This design was run with a modified .lib file in place of the original IHP SG13G2 PDK's. Gate delays, capacitances and power were changed (see the excerpt below), so these are not the results of the original IHP SG13G2. The PDK's .lef, .gds and wire RC files are unchanged.

[src/rtl/alu_result_stage.sv]
// ALU result stage: condition check, in-order NZCV commit, 2-entry skid FIFO.
// Ports: in_* from ALU, out_* to writeback, out_flags = arch NZCV. Macro: ALU_STAGE_COND_EN.
module alu_result_stage #(
  parameter int WIDTH = 4,
  parameter int RD_W  = 4
) (
  input  logic             clk,
  input  logic             rst_n,
  input  logic             flush,
  input  logic             in_valid,
  output logic             in_ready,
  input  logic [WIDTH-1:0] in_result,
  input  logic [3:0]       in_flags,
  input  logic             in_set_flags,
  input  logic [3:0]       in_cond,
  input  logic [RD_W-1:0]  in_rd,
  input  logic             in_wr_en,
  output logic             out_valid,
  input  logic             out_ready,
  output logic [WIDTH-1:0] out_result,
  output logic [RD_W-1:0]  out_rd,
  output logic             out_wr_en,
  output logic             out_cond_pass,
  output logic [3:0]       out_flags
);

  typedef struct packed {
    logic [WIDTH-1:0] result;
    logic [RD_W-1:0]  rd;
    logic             wr_en;
    logic             pass;
  } entry_t;

  entry_t     slot0;
  entry_t     slot1;
  entry_t     new_e;
  logic [1:0] count;
  logic [3:0] flags;
  logic       pass;
  logic       accept;
  logic       pop;

`ifdef ALU_STAGE_COND_EN
  logic n, z, c, v;
  always_comb begin
    {n, z, c, v} = flags;
    pass = 1'b0;
    case (in_cond)
      4'b0000: pass = z;
      4'b0001: pass = !z;
      4'b0010: pass = c;
      4'b0011: pass = !c;
      4'b0100: pass = n;
      4'b0101: pass = !n;
      4'b0110: pass = v;
      4'b0111: pass = !v;
      4'b1000: pass = c & !z;
      4'b1001: pass = !c | z;
      4'b1010: pass = (n == v);
      4'b1011: pass = (n != v);
      4'b1100: pass = !z & (n == v);
      4'b1101: pass = z | (n != v);
      4'b1110: pass = 1'b1;
      default: pass = 1'b0;
    endcase
  end
`else
  logic unused_cond;
  assign unused_cond = ^in_cond;
  assign pass = 1'b1;
`endif

  // in_ready only looks at registered count: no path from out_ready.
  assign in_ready = (count != 2'd2);
  assign accept   = in_valid && in_ready && !flush;
  assign pop      = (count != 2'd0) && out_ready && !flush;

  always_comb begin
    new_e        = '0;
    new_e.result = in_result;
    new_e.rd     = in_rd;
    new_e.wr_en  = in_wr_en & pass;
    new_e.pass   = pass;
  end

  always_ff @(posedge clk or negedge rst_n) begin
    if (!rst_n) begin
      slot0 <= '0;
      slot1 <= '0;
      count <= 2'd0;
      flags <= 4'b0000;
    end else begin
      if (flush) begin
        count <= 2'd0;
      end else begin
        case ({accept, pop})
          2'b10: begin
            if (count == 2'd0) slot0 <= new_e;
            else               slot1 <= new_e;
            count <= count + 2'd1;
          end
          2'b01: begin
            slot0 <= slot1;
            count <= count - 2'd1;
          end
          // Only reachable at count 1: head leaves, new entry becomes head.
          2'b11: slot0 <= new_e;
          default: ;
        endcase
      end
      if (accept && in_set_flags && pass)
        flags <= in_flags;
    end
  end

  assign out_valid     = (count != 2'd0);
  assign out_result    = slot0.result;
  assign out_rd        = slot0.rd;
  assign out_wr_en     = slot0.wr_en;
  assign out_cond_pass = slot0.pass;
  assign out_flags     = flags;

endmodule

[config.mk]
export PLATFORM = ihp-sg13g2
export DESIGN_NAME = alu_result_stage
export DESIGN_NICKNAME = d
export VERILOG_FILES = /design/src/rtl/alu_result_stage.sv
export SDC_FILE = /design/constraint.sdc
export NUM_CORES = 1
export LEC_CHECK = 0
export ABC_AREA = 1
export BUFFER_PORTS_ARGS = -buffer_cell sg13g2_buf_4
export CORE_MARGIN = 18
export CORE_UTILIZATION = 52
export CTS_CLUSTER_SIZE = 4
export DETAILED_ROUTE_END_ITERATION = 6
export GPL_TIMING_DRIVEN = 0
export HOLD_SLACK_MARGIN = 0.08
export LIB_FILES = /design/modified/sg13g2_stdcell_typ_1p20V_25C.lib
export PLACE_DENSITY = 0.81
export SETUP_SLACK_MARGIN = 0.3
export SLEW_MARGIN = 20
export SYNTH_ARGS = -nofsm -noshare
export SYNTH_HDL_FRONTEND = slang
export SYNTH_SLANG_ARGS = --single-unit
[constraint.sdc]
create_clock -name clk -period 1.1 [get_ports clk]
set_input_delay 0.11 -clock clk [delete_from_list [all_inputs] [get_ports clk]]
set_output_delay 0.11 -clock clk [all_outputs]
set_load 0.05 [all_outputs]
[ihp-sg13g2_excerpts/config.mk]
# From ihp-sg13g2/config.mk (excerpt)
# A value set with ?= is a default, which the design's own settings replace.
export DONT_USE_CELLS += \
sg13g2_lgcp_1 \
sg13g2_sighold \
sg13g2_slgcp_1 \
sg13g2_dfrbp_2
export MIN_ROUTING_LAYER    ?= Metal2
export MAX_ROUTING_LAYER    ?= Metal5
[ihp-sg13g2_excerpts/tech.lef]
# From ihp-sg13g2/lef/sg13g2_tech.lef (excerpt)
LAYER Metal2
  TYPE ROUTING ;
  DIRECTION VERTICAL ;
  PITCH 0.48 ;
  WIDTH 0.20 ;
END Metal2
LAYER Metal3
  TYPE ROUTING ;
  DIRECTION HORIZONTAL ;
  PITCH 0.42 ;
  WIDTH 0.20 ;
END Metal3
LAYER Metal4
  TYPE ROUTING ;
  DIRECTION VERTICAL ;
  PITCH 0.48 ;
  WIDTH 0.20 ;
END Metal4
LAYER Metal5
  TYPE ROUTING ;
  DIRECTION HORIZONTAL ;
  PITCH 0.42 ;
  WIDTH 0.20 ;
END Metal5
# From ihp-sg13g2/lef/sg13g2_stdcell.lef (excerpt)
SITE CoreSite
  CLASS CORE ;
  SIZE 0.48 BY 3.78 ;
END CoreSite
[ihp-sg13g2_excerpts/setRC.tcl]
# From ihp-sg13g2/setRC.tcl (excerpt)
# Resistance in kohm and capacitance in pF, per um of wire. Final timing uses extracted values instead.
set_layer_rc -layer Metal2 -resistance 2.53519E-03 -capacitance 1.69121E-04
set_layer_rc -layer Metal3 -resistance 1.54329E-03 -capacitance 1.82832E-04
set_layer_rc -layer Metal4 -resistance 6.31424E-04 -capacitance 1.66454E-04
set_layer_rc -layer Metal5 -resistance 6.84051E-04 -capacitance 8.57431E-05
set_wire_rc -signal -resistance 2.07259E-03 -capacitance 1.73072E-04
set_wire_rc -clock -resistance 2.48603E-03 -capacitance 1.44812E-04
[ihp-sg13g2_excerpts/modified/cells.lib]
/* Modified .lib (not the original IHP SG13G2 values) */
/* An excerpt, not the whole library; the values are the modified ones that the flow read. It holds,
   for a selection of cell families, the type with the most total area after synthesis of the first
   run. Some cells of the worst setup path after synthesis of the first run are included. Delay
   tables are given for some arcs of that path, cut to the rows and columns near its slews and
   loads. Further tables are examples, with their first few index points only. Everything else is
   left out. */
/* /design/modified/sg13g2_stdcell_typ_1p20V_25C.lib (modified) */
library (sg13g2_stdcell_typ_1p20V_25C) {
  delay_model : table_lookup;
  capacitive_load_unit (1,pf);
  leakage_power_unit : "1pW";
  time_unit : "1ns";
  voltage_unit : "1V";
  input_threshold_pct_fall : 50;
  input_threshold_pct_rise : 50;
  nom_voltage : 1.2;
  output_threshold_pct_fall : 50;
  output_threshold_pct_rise : 50;
  slew_lower_threshold_pct_fall : 20;
  slew_lower_threshold_pct_rise : 20;
  slew_upper_threshold_pct_fall : 80;
  slew_upper_threshold_pct_rise : 80;
  power_lut_template (POWER_7x7ds1) {
    variable_1 : input_transition_time;
    variable_2 : total_output_net_capacitance;
  }
  lu_table_template (TIMING_DELAY_7x7ds1) {
    variable_1 : input_net_transition;
    variable_2 : total_output_net_capacitance;
  }
  power_lut_template (passive_POWER_7x1ds1) {
    variable_1 : input_transition_time;
  }
  cell (sg13g2_a22oi_1) {
    area : 10.8486;
    cell_leakage_power : 206.909;
    pin (Y) {
      direction : "output";
      function : "!((A1*A2)+(B1*B2))";
      max_capacitance : 0.3;
      timing () {
        related_pin : "A1";
        timing_sense : negative_unate;
        timing_type : combinational;
        cell_rise (TIMING_DELAY_7x7ds1) {
          index_1 ("0.0186, 0.0966, 0.174");
          index_2 ("0.001, 0.0234, 0.039");
          values ( \
            "0.0648904, 0.22266, 0.330889", \
            "0.0984336, 0.262627, 0.371304", \
            "0.118381, 0.295895, 0.405544" \
          );
        }
      }
    }
    pin (A1) {
      direction : "input";
      capacitance : 0.00276221;
    }
    pin (A2) {
      direction : "input";
      capacitance : 0.00275516;
    }
    pin (B1) {
      direction : "input";
      capacitance : 0.0027037;
    }
    pin (B2) {
      direction : "input";
      capacitance : 0.0026837;
    }
  }
  cell (sg13g2_and3_1) {
    area : 12.7008;
    cell_leakage_power : 225.859;
    pin (X) {
      direction : "output";
      function : "(A*B*C)";
      max_capacitance : 0.3;
      timing () {
        related_pin : "A";
        timing_sense : positive_unate;
        timing_type : combinational;
        cell_rise (TIMING_DELAY_7x7ds1) {
          index_1 ("0.0186, 0.0966");
          index_2 ("0.001, 0.0234, 0.039");
          values ( \
            "0.0979914, 0.180404, 0.228323", \
            "0.132653, 0.215622, 0.263855" \
          );
        }
      }
    }
    pin (A) {
      direction : "input";
      capacitance : 0.00266251;
    }
    pin (B) {
      direction : "input";
      capacitance : 0.00264013;
    }
    pin (C) {
      direction : "input";
      capacitance : 0.0026486;
    }
  }
  cell (sg13g2_buf_8) {
    area : 23.5872;
    cell_leakage_power : 1219.13;
    pin (X) {
      direction : "output";
      function : "A";
      max_capacitance : 2.4;
      timing () {
        related_pin : "A";
        timing_sense : positive_unate;
        timing_type : combinational;
        cell_rise (TIMING_DELAY_7x7ds1) {
          index_1 ("0.3294, 0.6408");
          index_2 ("0.001, 0.1872");
          values ( \
            "0.136921, 0.208515", \
            "0.180567, 0.260666" \
          );
        }
      }
    }
    pin (A) {
      direction : "input";
      capacitance : 0.00925104;
    }
  }
  cell (sg13g2_dfrbpq_1) {
    area : 48.9888;
    cell_leakage_power : 811.72;
    pin (Q) {
      direction : "output";
      function : "IQ";
      max_capacitance : 0.3;
      timing () {
        related_pin : "CLK";
        timing_sense : non_unate;
        timing_type : rising_edge;
        cell_fall (TIMING_DELAY_7x7ds1) {
          index_1 ("0.0186, 0.0966, 0.174");
          index_2 ("0.001, 0.0234, 0.039");
          values ( \
            "0.182056, 0.246759, 0.287603", \
            "0.226435, 0.291287, 0.332292", \
            "0.256269, 0.321086, 0.362046" \
          );
        }
      }
    }
    pin (CLK) {
      direction : "input";
      capacitance : 0.00288047;
      internal_power () {
        rise_power (passive_POWER_7x1ds1) {
          index_1 ("0.0186, 0.0966, 0.174");
          values ( \
            "0.015576, 0.0150313, 0.0150685" \
          );
        }
      }
    }
    pin (D) {
      direction : "input";
      capacitance : 0.0014764;
    }
    pin (RESET_B) {
      direction : "input";
      capacitance : 0.00529013;
    }
    ff (IQ,IQN) {
      clear : "RESET_B'";
      clocked_on : "CLK";
      next_state : "D";
    }
  }
  cell (sg13g2_inv_1) {
    area : 5.4432;
    cell_leakage_power : 122.856;
    pin (Y) {
      direction : "output";
      function : "!(A)";
      max_capacitance : 0.3;
      timing () {
        related_pin : "A";
        timing_sense : negative_unate;
        timing_type : combinational;
        cell_rise (TIMING_DELAY_7x7ds1) {
          index_1 ("0.0186, 0.0966, 0.174");
          index_2 ("0.001, 0.0234");
          values ( \
            "0.0222099, 0.0916887", \
            "0.0430201, 0.137569", \
            "0.053416, 0.173912" \
          );
        }
      }
    }
    pin (A) {
      direction : "input";
      capacitance : 0.00341227;
    }
  }
  cell (sg13g2_nand2_1) {
    area : 7.2576;
    cell_leakage_power : 113.744;
    pin (Y) {
      direction : "output";
      function : "!(A*B)";
      max_capacitance : 0.3;
    }
    pin (A) {
      direction : "input";
      capacitance : 0.00354969;
    }
    pin (B) {
      direction : "input";
      capacitance : 0.00366309;
    }
  }
  cell (sg13g2_nand2b_1) {
    area : 9.072;
    pin (Y) {
      direction : "output";
      function : "!(!A_N*B)";
      max_capacitance : 0.3;
      timing () {
        related_pin : "A_N";
        timing_sense : positive_unate;
        timing_type : combinational;
        cell_rise (TIMING_DELAY_7x7ds1) {
          index_1 ("0.0186, 0.0966, 0.174");
          index_2 ("0.001, 0.0234");
          values ( \
            "0.0593825, 0.134022", \
            "0.0974029, 0.172693", \
            "0.121381, 0.19736" \
          );
        }
      }
    }
    pin (A_N) {
      direction : "input";
      capacitance : 0.00275788;
    }
    pin (B) {
      direction : "input";
      capacitance : 0.00372121;
    }
  }
  cell (sg13g2_nor2b_1) {
    area : 9.072;
    cell_leakage_power : 246.188;
    pin (Y) {
      direction : "output";
      function : "!(A+!B_N)";
      max_capacitance : 0.3;
      internal_power () {
        related_pin : "B_N";
        rise_power (POWER_7x7ds1) {
          index_1 ("0.0186, 0.0966, 0.174");
          index_2 ("0.001, 0.0234, 0.039");
          values ( \
            "0.00506437, 0.00525851, 0.00524465", \
            "0.00494873, 0.00519723, 0.00530597", \
            "0.00491002, 0.00513827, 0.00514619" \
          );
        }
      }
    }
    pin (A) {
      direction : "input";
      capacitance : 0.00362512;
    }
    pin (B_N) {
      direction : "input";
      capacitance : 0.00280975;
    }
  }
  cell (sg13g2_nor4_2) {
    area : 21.7728;
    pin (Y) {
      direction : "output";
      function : "!(A+B+C+D)";
      max_capacitance : 0.6;
      timing () {
        related_pin : "D";
        timing_sense : negative_unate;
        timing_type : combinational;
        cell_rise (TIMING_DELAY_7x7ds1) {
          index_1 ("0.0186, 0.0966");
          index_2 ("0.001, 0.0468");
          values ( \
            "0.0523034, 0.285528", \
            "0.0726912, 0.307046" \
          );
        }
      }
    }
    pin (A) {
      direction : "input";
      capacitance : 0.00714101;
    }
    pin (B) {
      direction : "input";
      capacitance : 0.00708928;
    }
    pin (C) {
      direction : "input";
      capacitance : 0.00703335;
    }
    pin (D) {
      direction : "input";
      capacitance : 0.00686212;
    }
  }
  cell (sg13g2_o21ai_1) {
    area : 9.072;
    cell_leakage_power : 281.141;
    pin (Y) {
      direction : "output";
      function : "!((A1+A2)*B1)";
      max_capacitance : 0.3;
      timing () {
        related_pin : "A2";
        timing_sense : negative_unate;
        timing_type : combinational;
        cell_fall (TIMING_DELAY_7x7ds1) {
          index_1 ("0.0186, 0.0966");
          index_2 ("0.001, 0.0234, 0.039");
          values ( \
            "0.0290986, 0.098918, 0.146416", \
            "0.0462985, 0.124868, 0.17298" \
          );
        }
      }
      internal_power () {
        related_pin : "B1";
        rise_power (POWER_7x7ds1) {
          index_1 ("0.0186, 0.0966");
          index_2 ("0.001, 0.0234");
          values ( \
            "0.00229577, 0.00299195", \
            "0.00208786, 0.002672" \
          );
        }
      }
    }
    pin (A1) {
      direction : "input";
      capacitance : 0.00387728;
    }
    pin (A2) {
      direction : "input";
      capacitance : 0.00384169;
    }
    pin (B1) {
      direction : "input";
      capacitance : 0.00369107;
    }
  }
  cell (sg13g2_xnor2_1) {
    area : 14.5152;
    cell_leakage_power : 531.714;
    pin (Y) {
      direction : "output";
      function : "!(A^B)";
      max_capacitance : 0.3;
      timing () {
        related_pin : "A";
        timing_sense : non_unate;
        timing_type : combinational;
        cell_rise (TIMING_DELAY_7x7ds1) {
          index_1 ("0.0186, 0.0966, 0.174");
          index_2 ("0.001, 0.0234");
          values ( \
            "0.0407971, 0.139811", \
            "0.0614534, 0.163937", \
            "0.0742854, 0.184775" \
          );
        }
      }
    }
    pin (A) {
      direction : "input";
      capacitance : 0.00505961;
    }
    pin (B) {
      direction : "input";
      capacitance : 0.00457948;
    }
  }
}
The following results are with the modified .lib, not the original.
# Word-level counts from Yosys, hierarchy flattened
# Cells that the tools add are included.
[classes]
reduce_logical = 12
multipliers = 0
bitwise = 2
addsub = 2
mux = 4
eq_ne = 5
shifts = 0
order_cmp = 0
n_div = 0
[op_table]
columns = ["op", "n"]
rows = [
  ["$pmux W10 S3", 1],
  ["$mux W10", 1],
  ["$reduce_and A3 Y1", 2],
  ["$reduce_bool A3 Y1", 2],
  ["$logic_and A1 B1 Y1", 5],
  ["$eq A2 B2 Y1 const B", 2],
  ["$ne A2 B2 Y1 const B", 2],
  ["$pmux W2 S2", 1],
  ["$add A2 B1 Y2 const B", 1],
  ["$eq A2 B1 Y1 const B", 1],
  ["$logic_not A2 Y1", 1],
  ["$mux W2", 1],
  ["$not A1 Y1", 2],
  ["$reduce_bool A2 Y1", 1],
  ["$sub A2 B1 Y2 const B", 1],
  ["$logic_not A1 Y1", 1],
]
[word_totals]
ram_bits = 0
elab_cells = 35
output_inout_bits = 16
memories = 0
mem_bits_ro = 0
latch_bits = 0
in_bits = 23
register_bits = 26

# Logic depth before layout (Yosys ltp)
# Gate-level depths: netlist of the first run.
[logic_depth]
ltp_word = 6
ltp_mapped = 8
depth_no_buf = 7

# Least setup slack after synthesis of the first run
# Ideal clock, no wire load.
[synth_timing]
kind = "register to register"
startpoint = "register count[1]"
endpoint = "register slot1[0] (netlist bit)"
setup_slack_ps = 64
path_buffers = 1
stages_incl_launch_ff = 6
synth_period_minus_slack_ps = 1036
arrival_ps = 897
setup_time_ps = 139
required_time_ps = 961
path_cell_list = "dfrbpq_1 > inv_1 > o21ai_1 > nor4_2 > buf_8 > nand2b_1"
[synth_between]
elab_chain_len = 5
elab_cells_between_ends = 10
classes_between = "2 x eq/ne; 1 x bitwise; 7 x reduce/logical"
[synth_rtl]
columns = ["element", "line", "text"]
rows = [
  ["start: declaration", "37", "logic [1:0] count;"],
  ["start signal: assignment", "100", "count <= count + 2'd1;"],
  ["start signal: assignment", "104", "count <= count - 2'd1;"],
  ["$ne A2 B2 Y1 or $reduce_bool A2 Y1 (tied branches)", "74, 76", ""],
  ["$logic_and A1 B1 Y1 (on tied branches) (2 in series)", "75, 76", ""],
  ["$eq A2 B2 Y1", "96", "case ({accept, pop})"],
  ["$reduce_and A3 Y1 (no source line) *", "n/a", ""],
  ["end signal: assignment", "99", "else slot1 <= new_e;"],
  ["end: declaration", "35", "entry_t slot1;"],
]
# Every way passes the cells marked *; elsewhere a longest branch is shown, timed or not.
# A chain may end at the register's enable or synchronous reset.

# Final worst setup path of the first run
[layout_timing]
startpoint = "register count[1]"
endpoint = "register slot0 (netlist bit out_rd[3])"
[layout_between]
elab_chain_len = 6
elab_cells_between_ends = 14
classes_between = "5 x eq/ne; 1 x mux; 8 x reduce/logical"
[layout_rtl]
columns = ["element", "line", "text"]
rows = [
  ["$ne A2 B2 Y1 or $reduce_bool A2 Y1 (tied branches)", "74, 76", ""],
  ["$logic_and A1 B1 Y1 (on tied branches) (2 in series)", "75, 76", ""],
  ["$eq A2 B2 Y1 or $eq A2 B1 Y1 (tied branches)", "96", ""],
  ["$ne A2 B2 Y1 (no source line) or $reduce_bool A3 Y1 (tied branches)", "n/a", ""],
  ["$reduce_and A3 Y1 (no source line)", "n/a", ""],
  ["end signal: assignment", "98", "if (count == 2'd0) slot0 <= new_e;"],
  ["end signal: assignment", "103", "slot0 <= slot1;"],
  ["end signal: assignment", "107", "2'b11: slot0 <= new_e;"],
  ["end: declaration", "34", "entry_t slot0;"],
]
# Parallel ways exist; a longest one is shown, timed or not.

# Cells and area after synthesis of the first run, for the excerpt's cell types
[synth_cells_by_type]
columns = ["cell", "n", "area_um2"]
rows = [
  ["dfrbpq_1", 26, 1273.7],
  ["o21ai_1", 27, 244.9],
  ["nor2b_1", 20, 181.4],
  ["nand2_1", 24, 174.2],
  ["inv_1", 23, 125.2],
  ["buf_8", 2, 47.2],
  ["nor4_2", 1, 21.8],
  ["xnor2_1", 1, 14.5],
  ["and3_1", 1, 12.7],
  ["a22oi_1", 1, 10.8],
  ["nand2b_1", 1, 9.1],
  ["types not in the excerpt (7)", 24, 192.3],
  ["total", 151, 2307.9],
]

# Slew, load and delay along the worst setup path after synthesis of the first run
# Ideal clock, no wire load.
[synth_launch]
kind = "register to register"
launch_clk_at_ns = 0.0000
[synth_path_arcs]
columns = ["cell", "arc", "edges", "input_slew_ns", "fanout", "load_pF", "arc_delay_ns"]
rows = [
  ["dfrbpq_1", "CLK to Q", "rise to fall", 0.0000, 6, 0.0223, 0.2330],
  ["inv_1", "A to Y", "fall to rise", 0.0892, 2, 0.0078, 0.0689],
  ["o21ai_1", "A2 to Y", "rise to fall", 0.0566, 3, 0.0171, 0.0909],
  ["nor4_2", "D to Y", "fall to rise", 0.0868, 10, 0.0418, 0.2789],
  ["buf_8", "A to X", "rise to rise", 0.3392, 10, 0.0393, 0.1531],
  ["nand2b_1", "A_N to Y", "rise to rise", 0.0415, 1, 0.0015, 0.0721],
]
[synth_capture]
arrival_ns = 0.8968
required_time_ns = 0.9612
setup_slack_ns = 0.0644

The following results are with the modified .lib, not the original.
==> results.json, run 1 <==
{
  "rows": 17,
  "clock_sinks": 26,
  "gr-total-overflow": 0,
  "grt_pass1_wl_um": 9612,
  "cts-root-buf": "buf_2",
  "clk_pin_slew_ps": 90,
  "area_growth_pct": 61.32,
  "die_width_um": 102.6,
  "synth_area_mm2": 0.002308,
  "whs_endpoint": "count[0]",
  "rrSetupSlack_ps": -10,
  "place_hpwl_um": 3617,
  "layout_common_cells": "34 x buf_4, 27 x o21ai_1, 24 x dfrbpq_1",
  "io_buffers": 34,
  "grt_antenna_before_repair": 0,
  "tritoncts": "done",
  "cap_violations": 0,
  "hold_depth": 4,
  "finalCritPeriodShare_pct": 100.9,
  "htreeDepth": 2,
  "pre_cts_ws_ps": -220.0,
  "clk_latency_ps": 200,
  "placedInstanceArea_mm2": 0.002905,
  "skew_ps": 15.59,
  "layout.nets": 262,
  "finalCriticalPeriod_ps": 1110,
  "finalInstanceArea_mm2": 0.003723,
  "max_freq_mhz": 901.1,
  "grt_use_total_pct": 8.340,
  "syn-num-nets": 174,
  "min_from": "flush",
  "final_common_cell": "buf_4",
  "cp.required_ps": 1160,
  "antenna_cells": 0,
  "cp_max_fo": 8,
  "setup_viol": 3,
  "grt_setup_unrepaired": "yes",
  "num_vias": 1439,
  "drt-pass1-iter-count": 4,
  "critPathLaunchType": "flop",
  "drive_above_1_share_pct": 42.92,
  "ys_seq_area_share_pct": 55.19,
  "drt-initial-drc-count": 130,
  "setup_ws_ps": -9.735,
  "ant_nets": 0,
  "routed_via_density": 5.996,
  "numCtsBuffers": 5,
  "wl_per_cell_um": 26.90,
  "routed_wl_um": 6456,
  "finalPower_mw": 4.887,
  "regToRegEndpoint": "out_rd[3]",
  "synth_cells": 151,
  "status": "finished with violations",
  "clockBufferDepth": 2,
  "ios": 39,
  "synth_area_per_cell_um2": 15.28,
  "critPathKind": "reg -> reg",
  "finalHoldViolations": 0,
  "power.leakage_nw": 140.8,
  "drv_fanout": 0,
  "die-area_mm2": 0.01053,
  "ys_types": 18,
  "die_h_um": 102.6,
  "vdd_drop_max_v": 0.004748,
  "grt_pass1_vias": 1411,
  "n_tap_cell": 0,
  "drcViolationCount": 0,
  "worstMarginPinSlew_ps": 218.1,
  "synth_seq_cells": 26,
  "fillers": 120,
  "crit_arrival_ps": 1170,
  "end_kind": "flop",
  "slew_headroom_pct": 91.30,
  "r2r-start": "count[1]",
  "report.final.slew_viol_count": 0,
  "ff2ff_path_depth": 8,
  "finalNonFillerCells": 240,
  "place.gp.congestion": 0.5065,
  "power.density_mw_per_mm2": 1313,
  "placed_cells": 195,
  "finalSetupTns_ps": -22.58,
  "violations": "setup timing",
  "coreArea_mm2": 0.004257,
  "hp-class": "in -> reg",
  "yosys_warnings": 1,
  "start_util_pct": 54.22,
  "grt_max_degree": 9
}
## routing by layer
| layer | up-vias | wire, um | track usage, % |
|---|---|---|---|
| Metal1 | 669 | - | - |
| Metal2 | 652 | 3000 | 22.51 |
| Metal3 | 118 | 2554 | 10.95 |
| Metal4 | 0 | 901 | 1.817 |
| Metal5 | - | 0 | 0 |
## synthesized netlist by cell type
library cell | number | area [um^2]
buf_8 | 2 | 47.17
nor2_1 | 16 | 116.1
buf_1 | 1 | 7.258
o21ai_1 | 27 | 244.9
and3_1 | 1 | 12.70
nor4_1 | 1 | 10.89
dfrbpq_1 | 26 | 1274
nand2_2 | 1 | 10.89
nand2b_1 | 1 | 9.072
nor2b_1 | 20 | 181.4
nor3_1 | 2 | 18.14
nor4_2 | 1 | 21.77
xnor2_1 | 1 | 14.52
nor2_2 | 1 | 10.89
inv_1 | 23 | 125.2
a22oi_1 | 1 | 10.85
nand2_1 | 24 | 174.2
buf_2 | 2 | 18.14
## state kept, by name, indices dropped and copies added (netlist names)
register	count
out_rd	4
out_flags	4
slot1	10
out_result	4
out_cond_pass	1
count	2
out_wr_en	1
## worst max-delay path, stage by stage, from the launching register on
cell      delay, ps
dfrbpq_2        300
buf_2           100
nor2_2           50
nor3_2          120
nand2_2         130
buf_8           100
nor2b_1          70
nor2_1           50
o21ai_1          60
## how the worst max path moves through the flow
stage | cells past startpoint | from | endpoint
final | 8 | count[1] | out_rd[3]
after global routing | 8 | count[1] | out_rd[3]
after CTS | 7 | count[0] | slot1[0]
after detailed placement | 7 | count[0] | slot1[0]
after global placement | 5 | count[0] | slot1[0]
after floorplan | 5 | count[0] | slot1[0]
## layout make-up
| class | count | area, um^2 | area share [%] |
|---|---|---|---|
| Buffer | 5 | 103.4 | 2.778 |
| Multi-Input combinational cell | 97 | 963.4 | 25.88 |
| Clock buffer | 8 | 70.76 | 1.901 |
| Inverter | 23 | 134.3 | 3.606 |
| Timing Repair Buffer | 81 | 1174 | 31.53 |
| Sequential cell | 26 | 1277 | 34.31 |
## through the flow
step / hold WS, ps / util (%)
5_1_grt: 133.6 / 87.47
2_1_floorplan: 212.0 / -
3_3_place_gp: 273.5 / 66.54
6_report: 143.8 / 87.47
4_1_cts: 84.75 / 83.80
3_5_place_dp: 276.1 / 68.24
## cells by family after synthesis
family,count (synthesis),share of synthesized area (%)
compound gates,28,11.08
xor+xnor,1,0.6289
simple gates,68,24.53
buf+inv,28,8.569
flops,26,55.19
## report_power, final
part	switching (mW)	internal, mW
Sequential	0.170	2.52
Clock	0.226	0.162
Combinational	0.905	0.908
Total	1.30	3.59
## timing repair
action | in CTS | in global routing
hold buffers | 12 | 1
hold endpoints to repair | 12 | 1
setup buffers | 20 | 4
gates resized for setup | 49 | 19
pin swaps | 21 | 15
setup endpoints to repair | 28 | 34
Note: power is estimated with default switching activity, not from simulation.
==> inputs of run 2 (changes only) <==
RECOVER_POWER = 25   (was default)
The following results are with the modified .lib, not the original.
==> results.json, run 2 (same netlist as run 1, synthesis figures left out) <==
{
  "drcViolationCount": 0,
  "die_width_um": 102.6,
  "numCtsBuffers": 5,
  "antenna_cells": 0,
  "final_common_cell": "buf_4",
  "skew_ps": 15.32,
  "num_vias": 1439,
  "post-route-util_pct": 87.47,
  "clk_latency_ps": 200,
  "report.final.slew_viol_count": 0,
  "finalCriticalPeriod_ps": 1104,
  "status": "finished with violations",
  "rows": 17,
  "drt-pass1-iter-count": 4,
  "ios": 39,
  "drt-initial-drc-count": 137,
  "start_util_pct": 54.22,
  "drive_above_1_share_pct": 42.50,
  "cp_max_fo": 8,
  "setup_viol": 3,
  "routed_via_density": 5.996,
  "grt_use_total_pct": 8.340,
  "worstMarginPinSlew_ps": 221.2,
  "wl_metal3_um": 2541,
  "crit_arrival_ps": 1140,
  "place.gp.congestion": 0.5065,
  "wl_metal4_um": 1046,
  "largest_register": "slot1",
  "finalSetupTns_ps": -6.801,
  "fillers": 120,
  "wl_per_cell_um": 26.99,
  "grt_pass1_wl_um": 9612,
  "end_kind": "flop",
  "grt_max_degree": 9,
  "violations": "setup timing",
  "cap_violations": 0,
  "area_growth_pct": 61.32,
  "place_hpwl_um": 3617,
  "grt_setup_unrepaired": "yes",
  "n_tap_cell": 0,
  "ant_nets": 0,
  "slew_headroom_pct": 91.18,
  "tritoncts": "done",
  "critPathLaunchType": "flop",
  "clk_pin_slew_ps": 90,
  "clockBufferDepth": 2,
  "max_freq_mhz": 905.5,
  "drv_fanout": 0,
  "layout.nets": 262,
  "clock_sinks": 26,
  "die-area_mm2": 0.01053,
  "critPathKind": "reg -> reg",
  "pre_cts_ws_ps": -220.0,
  "grt_pass1_vias": 1411,
  "htreeDepth": 2,
  "die_h_um": 102.6,
  "cts-root-buf": "buf_2",
  "largest_reg_flops": 10,
  "setup_ws_ps": -4.383,
  "gr-total-overflow": 0,
  "finalHoldViolations": 0,
  "layout_common_cells": "33 x buf_4, 27 x o21ai_1, 24 x dfrbpq_1",
  "grt_antenna_before_repair": 0,
  "fin_worst_hold_slack_ps": 146.8,
  "finalCritPeriodShare_pct": 100.4,
  "metal2Wirelength_um": 2889,
  "vdd_drop_max_v": 0.004732,
  "cp.required_ps": 1130,
  "hp-class": "in -> reg",
  "io_buffers": 34,
  "routed_wl_um": 6477,
  "power.density_mw_per_mm2": 1312,
  "power.leakage_nw": 140.5,
  "coreArea_mm2": 0.004257
}
==> run 2: changes by cell type in the layout (fill, tap and decap cells not counted) <==
cell	before	now
dlygate4sd2_1	0	1
buf_4	34	33
==> run 2: final timing paths <==
check | slack (ps) | endpoint | startpoint | cells past startpoint
min | 150 | count[0] | flush | 4
max | -4 | out_rd[1] | count[1] | 8
max in group asynchronous | 320 | out_result[3] | rst_n | 4
min reg2reg | 350 | slot1[1] | slot1[1] | 2
min in group asynchronous | 330 | slot1[7] | rst_n | 2
max reg2reg | -4 | out_rd[1] | count[1] | 8
==> run 2: metal layers <==
| metal | track usage [%] | share of wire, % | vias up |
|---|---|---|---|
| Metal1 | - | - | 670 |
| Metal2 | 22.51 | 45 | 649 |
| Metal3 | 10.95 | 39 | 120 |
| Metal4 | 1.817 | 16 | 0 |
| Metal5 | 0 | 0 | - |
==> run 2: final cells by class <==
type | count | area, um^2 | share of cell area [%]
Buffer | 5 | 103.4 | 2.778
Timing Repair Buffer | 81 | 1174 | 31.53
Sequential cell | 26 | 1277 | 34.31
Clock buffer | 8 | 70.76 | 1.901
Inverter | 23 | 134.3 | 3.606
Multi-Input combinational cell | 97 | 963.4 | 25.88
==> run 2: through the flow <==
stage / total power [mW] / area, um^2 / cells
after detailed placement: 4.074 / 2905 / 195
after CTS: 4.709 / 3567 / 235
after floorplan: 3.555 / 2339 / 151
after global placement: 4.008 / 2832 / 185
after global routing: 5.047 / 3723 / 240
final: 4.885 / 3723 / 240
==> run 2: worst max-delay path, stage by stage (launching register included) <==
cell and delay, ps:
dfrbpq_2 300, buf_2 100, nor2_2 50, nor3_2 120, nand2_2 130, buf_8 100, nor2b_2 40, nor2_1 40
o21ai_1 70
==> run 2: what timing repair did <==
| item | in CTS | in global routing |
|---|---|---|
| endpoints found under the hold margin | 12 | 1 |
| setup endpoints to repair | 28 | 34 |
| hold buffers | 12 | 1 |
| resized for setup | 49 | 19 |
| setup buffers | 20 | 4 |
| pin swaps | 21 | 15 |
==> run 2: power breakdown <==
group / total (mW) / switching [mW] / internal [mW]
combinational: 1.82 / 0.907 / 0.908
sequential: 2.68 / 0.169 / 2.52
clock: 0.385 / 0.223 / 0.162
==> inputs of run 3 (changes only) <==
CORE_MARGIN = 20   (was 18)
The following results are with the modified .lib, not the original.
==> results.json, run 3 (same netlist as run 1, synthesis figures left out) <==
{
  "r2r-start": "count[1]",
  "violations": "setup timing",
  "routed_via_density": 6.429,
  "finalCriticalPeriod_ps": 1210,
  "fillers": 64,
  "max_freq_mhz": 826.1,
  "grt_antenna_before_repair": 0,
  "start_util_pct": 57.61,
  "cap_violations": 0,
  "area_growth_pct": 65.96,
  "die-area_mm2": 0.01137,
  "io_buffers": 34,
  "end_kind": "flop",
  "grt_use_total_pct": 8.000,
  "grt_setup_unrepaired": "yes",
  "ios": 39,
  "cts-root-buf": "buf_2",
  "cp.required_ps": 1150,
  "num_vias": 1588,
  "crit_arrival_ps": 1260,
  "layout.nets": 269,
  "ant_nets": 0,
  "report.final.slew_viol_count": 0,
  "clk_pin_slew_ps": 80,
  "htreeDepth": 2,
  "clk_latency_ps": 200,
  "place_hpwl_um": 3787,
  "largest_reg_flops": 10,
  "crit_chain": "buf_1, o21ai_1, buf_1, inv_1, o21ai_1, nor2_2, nand2_2, o21ai_1",
  "crit_top_cell": "o21ai_1",
  "antenna_cells": 0,
  "coreArea_mm2": 0.004006,
  "min_from": "in_result[3]",
  "tritoncts": "done",
  "slew_headroom_pct": 90.64,
  "clock_sinks": 26,
  "drt-initial-drc-count": 214,
  "die_h_um": 106.6,
  "critPathLaunchType": "flop",
  "worstMarginPinSlew_ps": 234.7,
  "numCtsBuffers": 5,
  "grt_pass1_vias": 1350,
  "n_tap_cell": 0,
  "clockBufferDepth": 2,
  "wl_per_cell_um": 35.91,
  "rows": 16,
  "drt-pass1-iter-count": 4,
  "drv_fanout": 0,
  "die_width_um": 106.6,
  "gr-total-overflow": 0,
  "setup_viol": 20,
  "post-route-util_pct": 95.61,
  "critPathKind": "reg -> reg",
  "drcViolationCount": 0,
  "routed_wl_um": 8871,
  "grt_pass1_wl_um": 9468,
  "status": "finished with violations",
  "finalCritPeriodShare_pct": 110.0,
  "cp_slowest_cell": "dfrbpq_2",
  "power.leakage_nw": 113.6,
  "power.density_mw_per_mm2": 1336,
  "finalPower_mw": 5.119,
  "critPathTopFamily": "flip-flops",
  "drive_above_1_share_pct": 42.91,
  "largest_register": "slot1",
  "layout_common_cells": "32 x buf_4, 27 x o21ai_1, 24 x buf_1, 24 x dfrbpq_1, 20 x inv_1",
  "final_common_cell": "buf_4",
  "vdd_drop_max_v": 0.01078,
  "setup_ws_ps": -110.5,
  "cp_max_fo": 5,
  "place.gp.congestion": 0.4738,
  "crit_start": "count[1]",
  "skew_ps": 16.15,
  "max_stage_delay_ps": 290,
  "grt_max_degree": 9,
  "finalSetupTns_ps": -838.6,
  "hp-class": "in -> reg",
  "finalHoldViolations": 0,
  "critPathBufInv": 3
}
==> run 3: cell count changes in the layout (fill, tap and decap cells not counted), moves of 2 or more <==
cell / delta
buf_1: +7
nor2b_2: +5
nor2b_1: -5
buf_16: +2
==> run 3: through the flow <==
step,cells,worst slack [ps],instance area (um^2),hold slack [ps]
global route,247,-120.3,3830,89.75
detailed placement,196,-250.4,2912,277.5
floorplan,151,90.18,2339,212.0
global placement,185,-63.35,2832,274.1
finish,247,-110.5,3830,85.45
CTS,228,68.60,3427,82.66
==> run 3: where the power goes <==
part	switching, mW	internal [mW]
Clock	0.223	0.161
Sequential	0.195	2.52
Combinational	1.04	0.985
Total	1.46	3.66
==> run 3: worst reg2reg max path, stage by stage (launching register included) <==
cell and delay [ps]:
dfrbpq_2 290, buf_1 100, o21ai_1 100, buf_1 100
inv_1 70, o21ai_1 80, nor2_2 150, nand2_2 110
o21ai_1 60
==> run 3: metal layers <==
layer / vias to the layer above / wire (um) / track usage [%]
Metal5: - / 31 / 0
Metal4: 4 / 1622 / 0.6130
Metal3: 162 / 2967 / 10.23
Metal2: 739 / 4250 / 22.94
Metal1: 683 / - / -
==> run 3: final cells by class <==
cell class / count / area (um^2) / area share, %
Timing Repair Buffer: 88 / 1227 / 32.02
Multi-Input combinational cell: 97 / 974.3 / 25.44
Buffer: 5 / 147.0 / 3.837
Inverter: 23 / 134.3 / 3.505
Clock buffer: 8 / 70.76 / 1.847
Sequential cell: 26 / 1277 / 33.35
==> run 3: final timing paths <==
path                                 end  slack, ps  cells past startpoint
max in group asynchronous       slot1[4]        510                      3
max reg2reg                     count[1]       -110                      8
min in group asynchronous       slot1[9]        480                      3
min reg2reg                out_result[0]        360                      2
min                             slot1[9]         90                      3
max                             count[1]       -110                      8
==> run 3: repair_timing <==
item / in CTS / in global routing
setup endpoints to repair: 28 / 28
pin swaps: 18 / 16
resized for setup: 44 / 30
setup buffers: 22 / 9
endpoints found under the hold margin: 2 / 10
hold buffers: 2 / 10
